$ cat config.mk
export PLATFORM = asap7
export DESIGN_NAME = regfile_writeback
export DESIGN_NICKNAME = d
export VERILOG_FILES = /design/src/rtl/regfile_pkg.sv /design/src/rtl/wb_queue.sv /design/src/rtl/regfile_writeback.sv
export SDC_FILE = /design/constraint.sdc
export NUM_CORES = 1
export LEC_CHECK = 0
export ABC_AREA = 1
export BUFFER_PORTS_ARGS = -buffer_cell BUFx2_ASAP7_75t_R
export CORE_MARGIN = 3
export CORE_UTILIZATION = 60
export CORNER = TC
export CTS_BUF_LIST = BUFx8_ASAP7_75t_R
export CTS_CLUSTER_DIAMETER = 10
export CTS_CLUSTER_SIZE = 40
export DETAILED_ROUTE_END_ITERATION = 8
export PLACE_DENSITY = 0.85
export SYNTH_ARGS = -nofsm -noshare
export SYNTH_HDL_FRONTEND = slang
export SYNTH_SLANG_ARGS = --single-unit
$ cat constraint.sdc
# times in ps, capacitances in fF
create_clock -name clk -period 430 [get_ports clk]
set_input_delay 86 -clock clk [delete_from_list [all_inputs] [get_ports clk]]
set_output_delay 86 -clock clk [all_outputs]
set_load 2 [all_outputs]
$ cat src/rtl/regfile_pkg.sv
// Shared types and constants for the register file write-back path.
package regfile_pkg;
    localparam int ADDR_W   = 3;
    localparam int DATA_W   = 8;
    localparam int NUM_REGS = 8;
    localparam logic [ADDR_W-1:0] ZERO_REG = '0;

    typedef struct packed {
        logic [ADDR_W-1:0] dest;
        logic [DATA_W-1:0] data;
    } wb_entry_t;
endpackage

$ cat src/rtl/wb_queue.sv
// In-order FIFO of pending write-back entries.
// Exposes every slot, its valid bit and the read pointer so the parent can scan by age.
module wb_queue
    import regfile_pkg::*;
#(
    parameter int DEPTH = 2,
    localparam int PW = (DEPTH > 1) ? $clog2(DEPTH) : 1,
    localparam int CW = $clog2(DEPTH + 1)
) (
    input  logic            clk,
    input  logic            rst_n,
    input  logic            push,
    input  wb_entry_t       push_entry,
    input  logic            pop,
    input  logic            flush,
    output wb_entry_t       head,
    output logic [CW-1:0]   count,
    output logic [PW-1:0]   rd_ptr,
    output wb_entry_t       entries [DEPTH],
    output logic [DEPTH-1:0] valid
);
    logic [PW-1:0] wr_ptr;
    logic [PW-1:0] offset;

    always_ff @(posedge clk or negedge rst_n) begin
        if (!rst_n) begin
            rd_ptr <= '0;
            wr_ptr <= '0;
            count  <= '0;
        end else if (flush) begin
            rd_ptr <= '0;
            wr_ptr <= '0;
            count  <= '0;
        end else begin
            if (push) wr_ptr <= wr_ptr + 1'b1;
            if (pop)  rd_ptr <= rd_ptr + 1'b1;
            count <= count + CW'(push) - CW'(pop);
        end
    end

    // Storage carries no reset; occupancy alone decides which slots are live.
    always_ff @(posedge clk) begin
        if (push && !flush) entries[wr_ptr] <= push_entry;
    end

    always_comb begin
        valid  = '0;
        offset = '0;
        for (int i = 0; i < DEPTH; i++) begin
            offset   = PW'(i) - rd_ptr;
            valid[i] = (CW'(offset) < count);
        end
    end

    assign head = entries[rd_ptr];
endmodule

$ cat src/rtl/regfile_writeback.sv
// Write side of the register file: accepts ALU results, queues them, issues one
// registered write per cycle and forwards not-yet-committed values to operand fetch.
module regfile_writeback #(
    parameter int DEPTH  = 2,
    parameter int DATA_W = 8,
    parameter int ADDR_W = 3,
    localparam int PW = (DEPTH > 1) ? $clog2(DEPTH) : 1,
    localparam int CW = $clog2(DEPTH + 1)
) (
    input  logic              clk,
    input  logic              rst_n,
    input  logic              res_valid,
    output logic              res_ready,
    input  logic [ADDR_W-1:0] res_dest,
    input  logic [DATA_W-1:0] res_data,
    input  logic              flush,
    input  logic              wr_hold,
    output logic              we,
    output logic [ADDR_W-1:0] wa,
    output logic [DATA_W-1:0] wd,
    input  logic [ADDR_W-1:0] a1,
    input  logic [ADDR_W-1:0] a2,
    output logic              fwd1_hit,
    output logic [DATA_W-1:0] fwd1_data,
    output logic              fwd2_hit,
    output logic [DATA_W-1:0] fwd2_data,
    output logic [CW-1:0]     pending
);
    import regfile_pkg::*;

    wb_entry_t        push_entry;
    wb_entry_t        head;
    wb_entry_t        entries [DEPTH];
    logic [DEPTH-1:0] valid;
    logic [PW-1:0]    rd_ptr;
    logic [PW-1:0]    idx;
    logic             push;
    logic             pop;

    assign res_ready  = rst_n && (pending != CW'(DEPTH)) && !flush;
    // Writes to R0 complete the handshake but are dropped here.
    assign push       = res_valid && res_ready && (res_dest != ZERO_REG);
    assign pop        = (pending != '0) && !wr_hold && !flush;
    assign push_entry = '{dest: res_dest, data: res_data};

    wb_queue #(.DEPTH(DEPTH)) u_queue (
        .clk        (clk),
        .rst_n      (rst_n),
        .push       (push),
        .push_entry (push_entry),
        .pop        (pop),
        .flush      (flush),
        .head       (head),
        .count      (pending),
        .rd_ptr     (rd_ptr),
        .entries    (entries),
        .valid      (valid)
    );

    always_ff @(posedge clk or negedge rst_n) begin
        if (!rst_n) begin
            we <= 1'b0;
            wa <= '0;
            wd <= '0;
        end else if (flush) begin
            we <= 1'b0;
        end else if (pop) begin
            we <= 1'b1;
            wa <= head.dest;
            wd <= head.data;
        end else begin
            we <= 1'b0;
        end
    end

    // Scan oldest to newest so the youngest matching entry overwrites older ones.
    always_comb begin
        fwd1_hit  = 1'b0;
        fwd1_data = '0;
        fwd2_hit  = 1'b0;
        fwd2_data = '0;
        idx       = '0;
        if (we && wa == a1 && a1 != ZERO_REG) begin
            fwd1_hit  = 1'b1;
            fwd1_data = wd;
        end
        if (we && wa == a2 && a2 != ZERO_REG) begin
            fwd2_hit  = 1'b1;
            fwd2_data = wd;
        end
        for (int i = 0; i < DEPTH; i++) begin
            idx = rd_ptr + PW'(i);
            if (valid[idx] && entries[idx].dest == a1 && a1 != ZERO_REG) begin
                fwd1_hit  = 1'b1;
                fwd1_data = entries[idx].data;
            end
            if (valid[idx] && entries[idx].dest == a2 && a2 != ZERO_REG) begin
                fwd2_hit  = 1'b1;
                fwd2_data = entries[idx].data;
            end
        end
    end
endmodule

# After elaboration in Yosys (flattened, before gate mapping)
# Index checks and enable logic that the tools add are counted.
[totals]
inputBits = 22
ff_bits = 38
elab_cells = 96
output_inout_bits = 33
[op_classes]
order_cmp = 8
eq_ne = 7
bitwise_logic = 4
n_mux = 32
add_sub_neg = 6
n_reduce_logical = 29
[op_table]
columns = ["operator", "n"]
rows = [
  ["11-bit two-way mux", 7],
  ["8-bit two-way mux", 6],
  ["22-bit bitwise mux", 1],
  ["1-bit logical AND", 20],
  ["3-bit equality test", 6],
  ["1-bit two-way mux", 16],
  ["11-bit demux with 1-bit select", 1],
  ["3-bit nonzero test", 3],
  ["2-bit greater-or-equal comparator (second input constant)", 3],
  ["1-bit NOT with 2-bit output", 3],
  ["2-bit nonzero test", 3],
  ["1-bit by 2-bit less-than comparator with 1-bit output", 2],
  ["1-bit by 2-bit less-than comparator with 1-bit output (second input constant)", 2],
  ["1-bit adder (second input constant)", 2],
  ["2-bit by 1-bit adder with 2-bit output", 1],
  ["1-bit zero test", 2],
  ["2-bit by 1-bit less-than comparator with 1-bit output (second input constant)", 1],
  ["2-bit two-way mux", 1],
  ["2-bit != test (second input constant)", 1],
  ["2-bit AND reduction", 1],
  ["1-bit subtractor (first input constant)", 2],
  ["2-bit by 1-bit subtractor with 2-bit output", 1],
  ["1-bit NOT", 1],
]

# Longest topological paths before layout
# Gate-level depths: netlist of run 1.
[depth]
depth_word = 9
depth_mapped = 10
depth_no_buf = 8

# Modules after synthesis
# Synthesis of run 1 repeated with hierarchy kept, for this count alone.
[hier_totals]
hier_cells = 452
hier_area_um2 = 52.663
[modules_own_cells]
columns = ["mod", "cells_per_inst", "seq_area_each_um2", "area_per_inst_um2", "n_inst"]
rows = [
  ["regfile_writeback", 303, 4.549, 33.811, 1],
  ["wb_queue", 149, 7.932, 18.852, 1],
]

# Worst setup path after synthesis of run 1
# No wires, ideal clock.
[synth_timing]
path_type = "input-to-output"
start = "input a2[0]"
end = "output fwd2_data[0]"
path_buffers = 1
slack_ps = 65.7
t_arrival_ps = 278.3
required_time_ps = 344.0
cell_stages = 8
cell_sequence = "BUFx2 > NOR2x1 > AOI21x1 > OAI21x1 > NOR2x2 > NAND2x2 > OAI21x1 > OAI21x1"
[synth_via]
elab_chain_len = 6
elab_cells_between_ends = 13
cone_classes = "eq/ne: 3; mux: 3; reduce/logical: 7"
[synth_lines]
columns = ["item", "line_no", "text"]
rows = [
  ["start, declared", "regfile_writeback.sv:22", "input logic [ADDR_W-1:0] a2,"],
  ["3-bit equality test", "regfile_writeback.sv:87", "if (we && wa == a2 && a2 != ZERO_REG) begin"],
  ["1-bit logical AND (2 in series)", "regfile_writeback.sv:87", ""],
  ["8-bit two-way mux", "regfile_writeback.sv:87", ""],
  ["8-bit two-way mux", "regfile_writeback.sv:97", "if (valid[idx] && entries[idx].dest == a2 && a2 != ZERO_REG) begin"],
  ["8-bit two-way mux *", "regfile_writeback.sv:97", ""],
  ["end, declared", "regfile_writeback.sv:26", "output logic [DATA_W-1:0] fwd2_data,"],
]
# Mark *: on every way between the ends. The rest lies on a longest branch, timed or not.

# Worst setup path in the final report of run 1
[layout_timing]
start = "register u_queue.rd_ptr"
end = "output fwd1_data[7]"
[layout_via]
elab_chain_len = 9
elab_cells_between_ends = 25
cone_classes = "add/sub: 3; order compare: 2; eq/ne: 2; mux: 12; bitwise: 2; reduce/logical: 4"
[layout_lines]
columns = ["item", "line_no", "text"]
rows = [
  ["start, declared", "wb_queue.sv:18", "output logic [PW-1:0] rd_ptr,"],
  ["start signal, assigned", "wb_queue.sv:36", "if (pop) rd_ptr <= rd_ptr + 1'b1;"],
  ["1-bit adder or 1-bit NOT with 2-bit output (tied branches)", "regfile_writeback.sv:92, regfile_writeback.sv:93, regfile_writeback.sv:95", ""],
  ["1-bit NOT with 2-bit output (not written as such) or 11-bit two-way mux (tied branches)", "regfile_writeback.sv:93, regfile_writeback.sv:95", ""],
  ["11-bit two-way mux, on equally long branches (2 in series)", "regfile_writeback.sv:95, regfile_writeback.sv:93", ""],
  ["11-bit two-way mux (not written as such) or 3-bit equality test (tied branches)", "regfile_writeback.sv:95, regfile_writeback.sv:93", ""],
  ["3-bit equality test or 1-bit logical AND (tied branches)", "regfile_writeback.sv:93", "if (valid[idx] && entries[idx].dest == a1 && a1 != ZERO_REG) begin"],
  ["1-bit logical AND", "regfile_writeback.sv:93", ""],
  ["1-bit logical AND or 8-bit two-way mux (tied branches)", "regfile_writeback.sv:93", ""],
  ["8-bit two-way mux *", "regfile_writeback.sv:93", ""],
  ["end, declared", "regfile_writeback.sv:24", "output logic [DATA_W-1:0] fwd1_data,"],
]
# Mark *: on every way between the ends. The rest lies on a longest branch, timed or not. The select of a mux whose other input is x is not followed.

==> results.sh, run 1 <==
export IMPL_dr_pass1_iters=4
export IMPL_internal_power_mw=0.315
export IMPL_routed_via_count=3765
export IMPL_avgSynthCellArea_um2=0.125
export IMPL_cts_sinks=38
export IMPL_crit_arrival_ps=349
export IMPL_ys_warn_count=1
export IMPL_root_buffer="BUFx8"
export IMPL_p_sw_share_pct=43.6
export IMPL_drv_slew=0
export IMPL_cts_hold_buf=0
export IMPL_fmax_mhz=2300
export IMPL_cts_htree_levels=2
export IMPL_hp_class="in2async"
export IMPL_layout_common_cells="NOR2x1 (66), AO21x1 (52), OAI21x1 (42)"
export IMPL_synth_area_um2=47.4
export IMPL_area_delta_synth_final_pct=23.1
export IMPL_m2_length_um=397
export IMPL_diodes=0
export IMPL_p_per_area_nw_per_um2=9580
export IMPL_power_clock_fraction_pct=15.0
export IMPL_drc=0
export IMPL_setup_viol=14
export IMPL_outcome="finished, violations left"
export IMPL_worstReg2RegEnd="u_queue.rd_ptr"
export IMPL_cp_start_kind="flop"
export IMPL_seq_power_share_pct=32.9
export IMPL_n_fill_cell=336
export IMPL_synth_ff_type="DFFHQNx1"
export IMPL_final_core_util_pct=76.3
export IMPL_placed_cells=504
export IMPL_instances_no_fill=541
export IMPL_violations="setup timing"
export IMPL_postRouteAntennaNets=0
export IMPL_grt_max_degree=29
export IMPL_relSlewSlack_pct=67.3
export IMPL_leakagePower_nw=52.0
export IMPL_wl_m3_um=587
export IMPL_clock_latency_ps=48
export IMPL_rows=32
export IMPL_seq_area_um2=12.5
export IMPL_combPwrFrac_pct=52.0
export IMPL_via_per_inst=6.96
export IMPL_async_flop_share_pct=42.1
export IMPL_wire_per_inst_um=2.13
export IMPL_die_h_um=14.9
export IMPL_reg2reg_depth=6
export IMPL_gp_congestion=0.592
export IMPL_cts_clk_slew_worst_paths_ps=17
export IMPL_endpoint_kind="output pin"
export IMPL_dieArea_um2=222
export IMPL_drtIter0Drc=64
export IMPL_peakVddDrop_v=0.00275
export IMPL_drive_above_1_share_pct=30.8
export IMPL_grt_pass1_vias=3353
export IMPL_dr_wl_m4_um=116
export IMPL_synth_cell_types=26
export IMPL_crit_fanout=8
export IMPL_grt_pass1_wl_um=1700
export IMPL_hpwl_um=842
export IMPL_fin_crit_sh_pct=101
export IMPL_drt_total_wl_um=1150
export IMPL_layout_nets=498
export IMPL_synth_seq_cells=38
export IMPL_die_x_um=14.9
export IMPL_cap_violations=0
export IMPL_grt_overflow_total=0
export IMPL_worst_slack_ps=-5.06
export IMPL_cts_tree="built"
export IMPL_final_hold_viol_count=0
export IMPL_final_common_cell="NOR2x1"
export IMPL_initial_core_util_pct=62.0
export IMPL_setup_tns_ps=-34.1
export IMPL_layout_min_cycle_time_ps=435
export IMPL_multi_input_area_um2=31.8
export IMPL_rsz0062_at_grt="yes"
export IMPL_p_switching_mw=0.244
export IMPL_fin_skew_ps=2.38
export IMPL_io_buffers=54
export IMPL_io_pin_count=55
export IMPL_rr_startpoint="u_queue.count[1]"
export IMPL_critPathKind="reg2out"
export IMPL_clk_path_buf_depth=2
export IMPL_grtUsageTotal_pct=5.74
export IMPL_yosysSeqAreaShare_pct=26.3
export IMPL_coreArea_um2=76.5
export IMPL_cts_buffers=5
export IMPL_dp_worst_setup_slack_ps=27.5
export IMPL_synth_cells=380
export IMPL_reg2reg_slack_ps=155
export IMPL_hold_ws_ps=43.9
export IMPL_tightest_slew_ps=105
export IMPL_worstPathRequired_ps=344
==> flip-flops by register name, summed over array words and instances, names as in the netlist <==
| register | flops |
|---|---|
| u_queue.entries | 22 |
| wd | 8 |
| wa | 3 |
| u_queue.count | 2 |
| u_queue.rd_ptr | 1 |
| u_queue.wr_ptr | 1 |
| we | 1 |
==> cells in the mapped netlist, types with 5 or more instances <==
cell         count  area [um^2]
XOR2x2           7         1.12
NOR2x1          68         5.95
AND2x2           5        0.437
DFFHQNx1        22         6.42
AO21x1          52         4.55
DFFASRHQNx1     16         6.07
NAND2x2         10         1.46
AOI21x1         19         2.22
OAI21x1         42         4.90
BUFx3            7        0.612
AOI22x1         16         2.33
NAND3x1         20         3.21
INVx1           38         1.66
BUFx2            8        0.583
NAND2x1         27         2.36
NOR2x2           6        0.875
==> kinds of logic (layout without fill, tap and decap cells) <==
| kind of cell | after synthesis | in the layout | synth area share, % |
|---|---|---|---|
| buffers and inverters | 61 | 140 | 8.70 |
| flip-flops | 38 | 38 | 26.3 |
| other | 1 | 16 | 0.0922 |
| AO/OA/AOI/OAI | 132 | 132 | 30.2 |
| XOR/XNOR | 7 | 7 | 2.37 |
| AND/OR/NAND/NOR | 141 | 144 | 32.3 |
==> stage by stage <==
| step | area (um^2) | power (mW) |
|---|---|---|
| 2_1_floorplan | 48.1 | 0.399 |
| 3_3_place_gp | 52.8 | 0.442 |
| 3_5_place_dp | 52.8 | 0.446 |
| 4_1_cts | 56.0 | 0.540 |
| 5_1_grt | 58.4 | 0.579 |
| 6_report | 58.4 | 0.560 |
==> worst max path at each step <==
stage	slack (ps)	depth (start not counted)	from	end
2_1_floorplan	66	8	a2[0]	fwd2_data[0]
3_3_place_gp	33	10	u_queue.rd_ptr	fwd1_data[2]
3_5_place_dp	27	10	u_queue.rd_ptr	fwd1_data[5]
4_1_cts	-0.8	10	u_queue.rd_ptr	fwd2_data[3]
5_1_grt	-17	10	u_queue.rd_ptr	fwd1_data[7]
6_report	-5	10	u_queue.rd_ptr	fwd1_data[7]
==> power groups by stage <==
stage / clock network (mW) / logic [mW] / registers, mW
2_1_floorplan: 0 / 0.219 / 0.180
3_3_place_gp: 0 / 0.257 / 0.185
3_5_place_dp: 0 / 0.260 / 0.186
4_1_cts: 0.0849 / 0.272 / 0.183
5_1_grt: 0.0884 / 0.304 / 0.187
6_report: 0.0840 / 0.291 / 0.184
==> layer usage <==
| metal | vias to the layer above | global-route usage (%) | part of all wire [%] |
|---|---|---|---|
| M1 | 1427 | - | - |
| M2 | 2016 | 12.4 | 34 |
| M3 | 269 | 11.6 | 51 |
| M4 | 53 | 1.87 | 10 |
| M5 | 0 | 1.85 | 4.2 |
| M6 | 0 | 0 | 0 |
| M7 | - | 0 | 0 |
==> area by class of cell <==
class | count | share of cell area (%)
Clock buffer | 5 | 1.50
Clock inverter | 3 | 0.425
Inverter | 42 | 3.52
Multi-Input combinational cell | 283 | 54.5
Sequential cell | 38 | 21.4
Tap cell | 64 | 3.20
Tie cell | 16 | 1.20
Timing Repair Buffer | 89 | 14.1
Timing Repair inverter | 1 | 0.200
==> critical path, stage by stage, from the launching register on <==
cell and delay, ps:
DFFASRHQNx1 73, BUFx10 38, BUFx12f 21, NAND2x2 16
NAND2x1 15, OAI21x1 20, NOR2x2 25, BUFx6f 30
NAND3x1 20, OAI21x1 14, BUFx2 24
==> timing repair <==
item                                    in CTS  in global routing
gates cloned                                 3                  3
gates resized for setup                      8                 43
setup buffers                               16                  8
pin swaps                                    5                 23
endpoints found under the hold margin        0                  0
endpoints found under the setup margin      18                 18
No activity file was read; power rests on OpenSTA's default activity.
==> inputs of run 2 (changes only) <==
Settings changed: CORE_ASPECT_RATIO set to 1.2, PLACE_DENSITY 0.85 to 0.84, SYNTH_HIERARCHICAL set to 1, SYNTH_MINIMUM_KEEP_SIZE set to 0.
==> run 2 against run 1 <==
  * The run still ends with setup timing unresolved
  * Clock power hardly changed
  * Worst setup slack got worse by 3.5 ps
  * Total power decreased by 7.7%
  * Combinational power is 9.3% lower
  * First-iteration DRC count up 22%
  * Core utilization decreased by 3.5 points
  * Sequential power decreased by 9%
  * Largest cell class unchanged
  * Synthesized cell count up 19%
  * Synthesized area rose by 11%
==> results.sh, run 2 <==
export IMPL_endpoint_kind="output pin"
export IMPL_fin_skew_ps=1.95
export IMPL_ys_warn_count=33
export IMPL_combPwrFrac_pct=51.2
export IMPL_setup_viol=17
export IMPL_crit_arrival_ps=353
export IMPL_rows=37
export IMPL_clock_latency_ps=47
export IMPL_leakagePower_nw=59.3
export IMPL_die_x_um=14.6
export IMPL_drc=0
export IMPL_layout_min_cycle_time_ps=439
export IMPL_worstPathRequired_ps=344
export IMPL_ys_top_cells_by_count="OAI21x1 (75), NAND2x1 (65), INVx1 (60), AO21x1 (41), NOR2x1 (35)"
export IMPL_cts_clk_slew_worst_paths_ps=15
export IMPL_synth_top_area_share_pct=16.6
export IMPL_diodes=0
export IMPL_worst_slack_ps=-8.60
export IMPL_outcome="finished, violations left"
export IMPL_dieArea_um2=237
export IMPL_p_sw_share_pct=41.6
export IMPL_synth_cell_types=33
export IMPL_critPathKind="reg2out"
export IMPL_initial_core_util_pct=62.2
export IMPL_gp_congestion=0.611
export IMPL_final_common_cell="OAI21x1"
export IMPL_power_clock_fraction_pct=16.2
export IMPL_die_h_um=16.3
export IMPL_avgSynthCellArea_um2=0.117
export IMPL_yosysSeqAreaShare_pct=23.7
export IMPL_synth_ff_type="DFFHQNx1"
export IMPL_cts_htree_levels=2
export IMPL_tightest_slew_ps=121
export IMPL_cts_tree="built"
export IMPL_hpwl_um=939
export IMPL_cap_violations=0
export IMPL_drive_above_1_share_pct=32.0
export IMPL_drv_slew=0
export IMPL_yosysMostFrequentCell="OAI21x1"
export IMPL_coreArea_um2=84.7
export IMPL_async_flop_share_pct=42.1
export IMPL_io_pin_count=55
export IMPL_synth_area_leaders="OAI21x1 (17%), DFFHQNx1 (12%), DFFASRHQNx1 (12%)"
export IMPL_grt_pass1_wl_um=1860
export IMPL_synth_area_um2=52.7
export IMPL_grt_pass1_vias=3800
export IMPL_multi_input_area_um2=34.9
export IMPL_fin_crit_sh_pct=102
export IMPL_cp_start_kind="flop"
export IMPL_reg_top3="u_queue/entries: 22 flops, wd: 8 flops, wa: 3 flops"
export IMPL_grtUsageTotal_pct=5.93
export IMPL_p_per_area_nw_per_um2=8380
export IMPL_total_power_mw=0.516
export IMPL_dr_pass1_iters=2
export IMPL_p_switching_mw=0.215
export IMPL_drtIter0Drc=78
export IMPL_rsz0062_at_grt="yes"
export IMPL_yosysTopAreaCell="OAI21x1"
export IMPL_synth_seq_cells=38
export IMPL_routed_via_count=3985
export IMPL_final_hold_viol_count=0
export IMPL_largest_register_ffs=22
export IMPL_seq_power_share_pct=32.6
export IMPL_layout_nets=552
export IMPL_internal_power_mw=0.302
export IMPL_crit_fanout=7
export IMPL_cts_buffers=5
export IMPL_grt_max_degree=26
export IMPL_placed_cells=582
export IMPL_grt_overflow_total=0
export IMPL_peakVddDrop_v=0.00314
export IMPL_area_delta_synth_final_pct=17.0
export IMPL_fmax_mhz=2280
export IMPL_via_per_inst=6.59
export IMPL_n_fill_cell=452
export IMPL_top_register="u_queue/entries"
export IMPL_clk_path_buf_depth=2
export IMPL_instances_no_fill=605
export IMPL_drt_total_wl_um=1190
export IMPL_synth_cells=452
export IMPL_wire_per_inst_um=1.97
export IMPL_layout_common_cells="OAI21x1 (75), NAND2x1 (61), INVx1 (57)"
export IMPL_seq_area_um2=12.5
export IMPL_postRouteAntennaNets=0
export IMPL_violations="setup timing"
export IMPL_relSlewSlack_pct=62.2
export IMPL_cts_sinks=38
export IMPL_root_buffer="BUFx8"
export IMPL_hp_class="reg2reg"
export IMPL_io_buffers=54
[run 2: cell count changes after synthesis, sizes merged, moves of 3 or more]
cell   previous run  this run
NAND2            37        74
OAI21            42        75
NOR2             74        44
AND2              5        34
INV              42        66
NAND3            20         3
AO21             52        42
AOI21            19        15
BUF              19        23
AND3              1         4
OR3               1         4
[run 2: critical path: stages (launching register included)]
cell,delay [ps]
DFFASRHQNx1,69
INVx4,26
AO21x2,38
NAND2x2,20
NAND2x2,12
NAND2x1,14
AOI21x1,16
NAND2x2,29
BUFx6f,28
OAI21x1,12
OAI21x1,14
BUFx3,22
[run 2: power by group through the flow]
stage | combinational (mW) | sequential (mW) | clock [mW]
floorplan | 0.207 | 0.168 | 0
global placement | 0.248 | 0.170 | 0
detailed placement | 0.252 | 0.171 | 0
CTS | 0.258 | 0.168 | 0.0836
global route | 0.277 | 0.170 | 0.0861
finish | 0.264 | 0.168 | 0.0839
[run 2: area by class of cell]
cell class                      instances  area share (%)
Inverter                               66            5.30
Tap cell                               74            3.50
Timing Repair Buffer                   77            11.2
Clock buffer                            6            1.70
Timing Repair inverter                  1           0.142
Sequential cell                        38            20.3
Tie cell                               16            1.14
Clock inverter                          2           0.166
Multi-Input combinational cell        325            56.6
[run 2: metal layers]
metal / GRT usage, % / wire length (um)
M6: 0 / 0
M3: 12.5 / 613
M2: 12.3 / 409
M5: 1.68 / 41
M7: 0 / 0
M4: 2.11 / 125
[run 2: cell families (layout without fill, tap and decap cells)]
kind of cell | after synthesis | count (layout) | share of synthesized area [%]
buffers and inverters | 89 | 152 | 11.4
AOI/OAI and AO/OA | 149 | 149 | 31.5
xor gates and xnor gates | 8 | 8 | 2.44
other | 2 | 16 | 0.166
DFF | 38 | 38 | 23.7
and+or+nand+nor | 166 | 168 | 30.8
[run 2: final timing paths]
path	cells after the start	endpoint	start	slack [ps]
worst max-delay path	11	fwd1_data[2]	u_queue/rd_ptr	-9
worst min-delay path	1	u_queue/entries[18]	u_queue/entries[18]	52
worst max register to register	8	u_queue/count[1]	u_queue/count[0]	115
worst min register to register	1	u_queue/entries[18]	u_queue/entries[18]	52
max in group asynchronous	2	wd[2]	rst_n	358
min in group asynchronous	2	u_queue/count[0]	rst_n	53
[run 2: through the flow]
| step | area [um^2] | setup slack, ps | hold slack, ps | util (%) | TNS, ps |
|---|---|---|---|---|---|
| detailed placement | 57.6 | 8.07 | 52.0 | 68.0 | 0 |
| global route | 61.6 | -19.4 | 53.5 | 72.8 | -247 |
| CTS | 60.4 | -12.1 | 52.1 | 71.3 | -148 |
| finish | 61.6 | -8.60 | 51.7 | 72.8 | -74.4 |
| global placement | 57.6 | 12.9 | 51.4 | 68.0 | 0 |
| floorplan | 53.3 | 21.2 | 50.2 | - | 0 |
[run 2: repair_timing]
action,CTS,global route
resized for setup,35,16
gates cloned,5,1
setup endpoints to repair,18,18
hold buffers,0,0
setup buffers,5,5
pin swaps,16,17
==> inputs of run 3 (changes only) <==
Clock period 430 ps to 490 ps, I/O delays scaled along.
==> run 3 against run 2 <==
  * The run now ends clean
  * Worst hold slack got worse by 0.48 ps
  * Core utilization fell by 3.0 points
  * Worst setup slack improved by 22 ps
  * Sequential power fell by 12%
  * Via count fell by 5.4%
==> results.sh, run 3 (same netlist as run 2, synthesis figures left out) <==
export IMPL_final_common_cell="OAI21x1"
export IMPL_area_delta_synth_final_pct=12.2
export IMPL_use_m3_pct=11.1
export IMPL_die_x_um=14.6
export IMPL_relSlewSlack_pct=62.4
export IMPL_worstPathRequired_ps=392
export IMPL_coreArea_um2=84.7
export IMPL_fmax_mhz=2100
export IMPL_layout_nets=538
export IMPL_critPathKind="reg2out"
export IMPL_hp_class="reg2reg"
export IMPL_dr_pass1_iters=4
export IMPL_grt_max_degree=26
export IMPL_p_per_area_nw_per_um2=7470
export IMPL_cts_tree="built"
export IMPL_final_area_um2=59.1
export IMPL_instances_no_fill=591
export IMPL_clk_path_buf_depth=2
export IMPL_cts_buffers=5
export IMPL_fin_skew_ps=2.05
export IMPL_drt_total_wl_um=1060
export IMPL_rows=37
export IMPL_via_per_inst=6.38
export IMPL_drv_slew=0
export IMPL_wire_per_inst_um=1.80
export IMPL_total_power_mw=0.442
export IMPL_placed_cells=578
export IMPL_crit_arrival_ps=379
export IMPL_fin_crit_sh_pct=97.3
export IMPL_busiest_layer="M2"
export IMPL_rr_startpoint="u_queue/count[0]"
export IMPL_reg2reg_slack_ps=148
export IMPL_layout_common_cells="OAI21x1 (75), NAND2x1 (65), INVx1 (58)"
export IMPL_grt_overflow_total=0
export IMPL_drtIter0Drc=53
export IMPL_cap_violations=0
export IMPL_cts_clk_slew_worst_paths_ps=15
export IMPL_outcome="completed"
export IMPL_dp_worst_setup_slack_ps=38.0
export IMPL_leakagePower_nw=53.5
export IMPL_top_register="u_queue/entries"
export IMPL_postRouteAntennaNets=0
export IMPL_initial_core_util_pct=62.2
export IMPL_clock_latency_ps=47
export IMPL_crit_fanout=10
export IMPL_cp_start_kind="flop"
export IMPL_dieArea_um2=237
export IMPL_die_h_um=16.3
export IMPL_setup_tns_ps=0
export IMPL_hpwl_um=920
export IMPL_worst_slack_ps=13.4
export IMPL_hold_ws_ps=51.3
export IMPL_rsz0062_at_grt="no"
export IMPL_drive_above_1_share_pct=28.4
export IMPL_internal_power_mw=0.259
export IMPL_cts_sinks=38
export IMPL_n_fill_cell=490
export IMPL_gr_usage_m2_pct=11.5
export IMPL_min_from="u_queue/entries[18]"
export IMPL_routed_via_count=3770
export IMPL_gp_congestion=0.604
export IMPL_crit_start="u_queue/rd_ptr"
export IMPL_p_switching_mw=0.183
export IMPL_grt_pass1_vias=3601
export IMPL_root_buffer="BUFx8"
export IMPL_reg_top3="u_queue/entries: 22 flops, wd: 8 flops, wa: 3 flops"
export IMPL_drc=0
export IMPL_diodes=0
export IMPL_final_core_util_pct=69.8
export IMPL_p_sw_share_pct=41.4
export IMPL_combPwrFrac_pct=49.6
export IMPL_grtUsageTotal_pct=5.44
export IMPL_power_clock_fraction_pct=17.0
export IMPL_final_hold_viol_count=0
export IMPL_tightest_slew_ps=120
export IMPL_io_pin_count=55
export IMPL_grt_use_m4_pct=2.15
export IMPL_layout_min_cycle_time_ps=477
export IMPL_setup_viol=0
export IMPL_endpoint_kind="output pin"
export IMPL_seq_power_share_pct=33.4
export IMPL_peakVddDrop_v=0.00271
export IMPL_place_area_um2=57.2
export IMPL_cts_htree_levels=2
export IMPL_largest_register_ffs=22
export IMPL_io_buffers=54
export IMPL_grt_pass1_wl_um=1710
## run 3: cell types whose count changed in the layout (fill, tap and decap cells not counted), sizes merged
cell	change
BUF	-12
INV	-1
NOR2	-1
## run 3: path summary, 6_finish.rpt
path	end	depth (start not counted)
max	fwd1_hit	10
min	u_queue/entries[18]	1
max reg2reg	u_queue/count[1]	8
min reg2reg	u_queue/entries[18]	1
max in group asynchronous	wd[5]	1
min in group asynchronous	u_queue/count[0]	1
## run 3: layout make-up
cell class	count	area (um^2)	share of cell area, %
multi-input combinational	324	34.2	57.9
sequential	38	12.5	21.1
timing repair buffer	65	5.16	8.73
inverter	66	3.19	5.40
tap	74	2.16	3.65
clock buffer	6	1.05	1.78
tie	16	0.700	1.18
clock inverter	2	0.146	0.247
## run 3: repair_timing
action	in CTS	in global routing
gates cloned	1	0
hold endpoints to repair	0	0
setup buffers	1	3
pin swaps	2	1
hold buffers	0	0
endpoints found under the setup margin	9	10
resized for setup	1	7
## run 3: critical path: stages (launching register included)
cell and delay [ps]:
DFFASRHQNx1 75, INVx4 29, BUFx6f 31, AND2x2 29
OAI21x1 12, NAND2x1 18, NOR2x2 35, NAND2x2 35
INVx2 10, OR3x1 28, BUFx2 22
## run 3: layer usage
metal / wire (um) / up-vias
M1: - / 1556
M2: 382 / 2011
M3: 529 / 175
M4: 115 / 28
M5: 36 / 0
M6: 0 / 0
M7: 0 / -
## run 3: power by group through the flow
stage	logic [mW]	clock network (mW)	registers, mW
final	0.219	0.0750	0.147
after global routing	0.231	0.0788	0.149
after detailed placement	0.219	0	0.150
after floorplan	0.182	0	0.147
after CTS	0.220	0.0756	0.148
after global placement	0.216	0	0.150
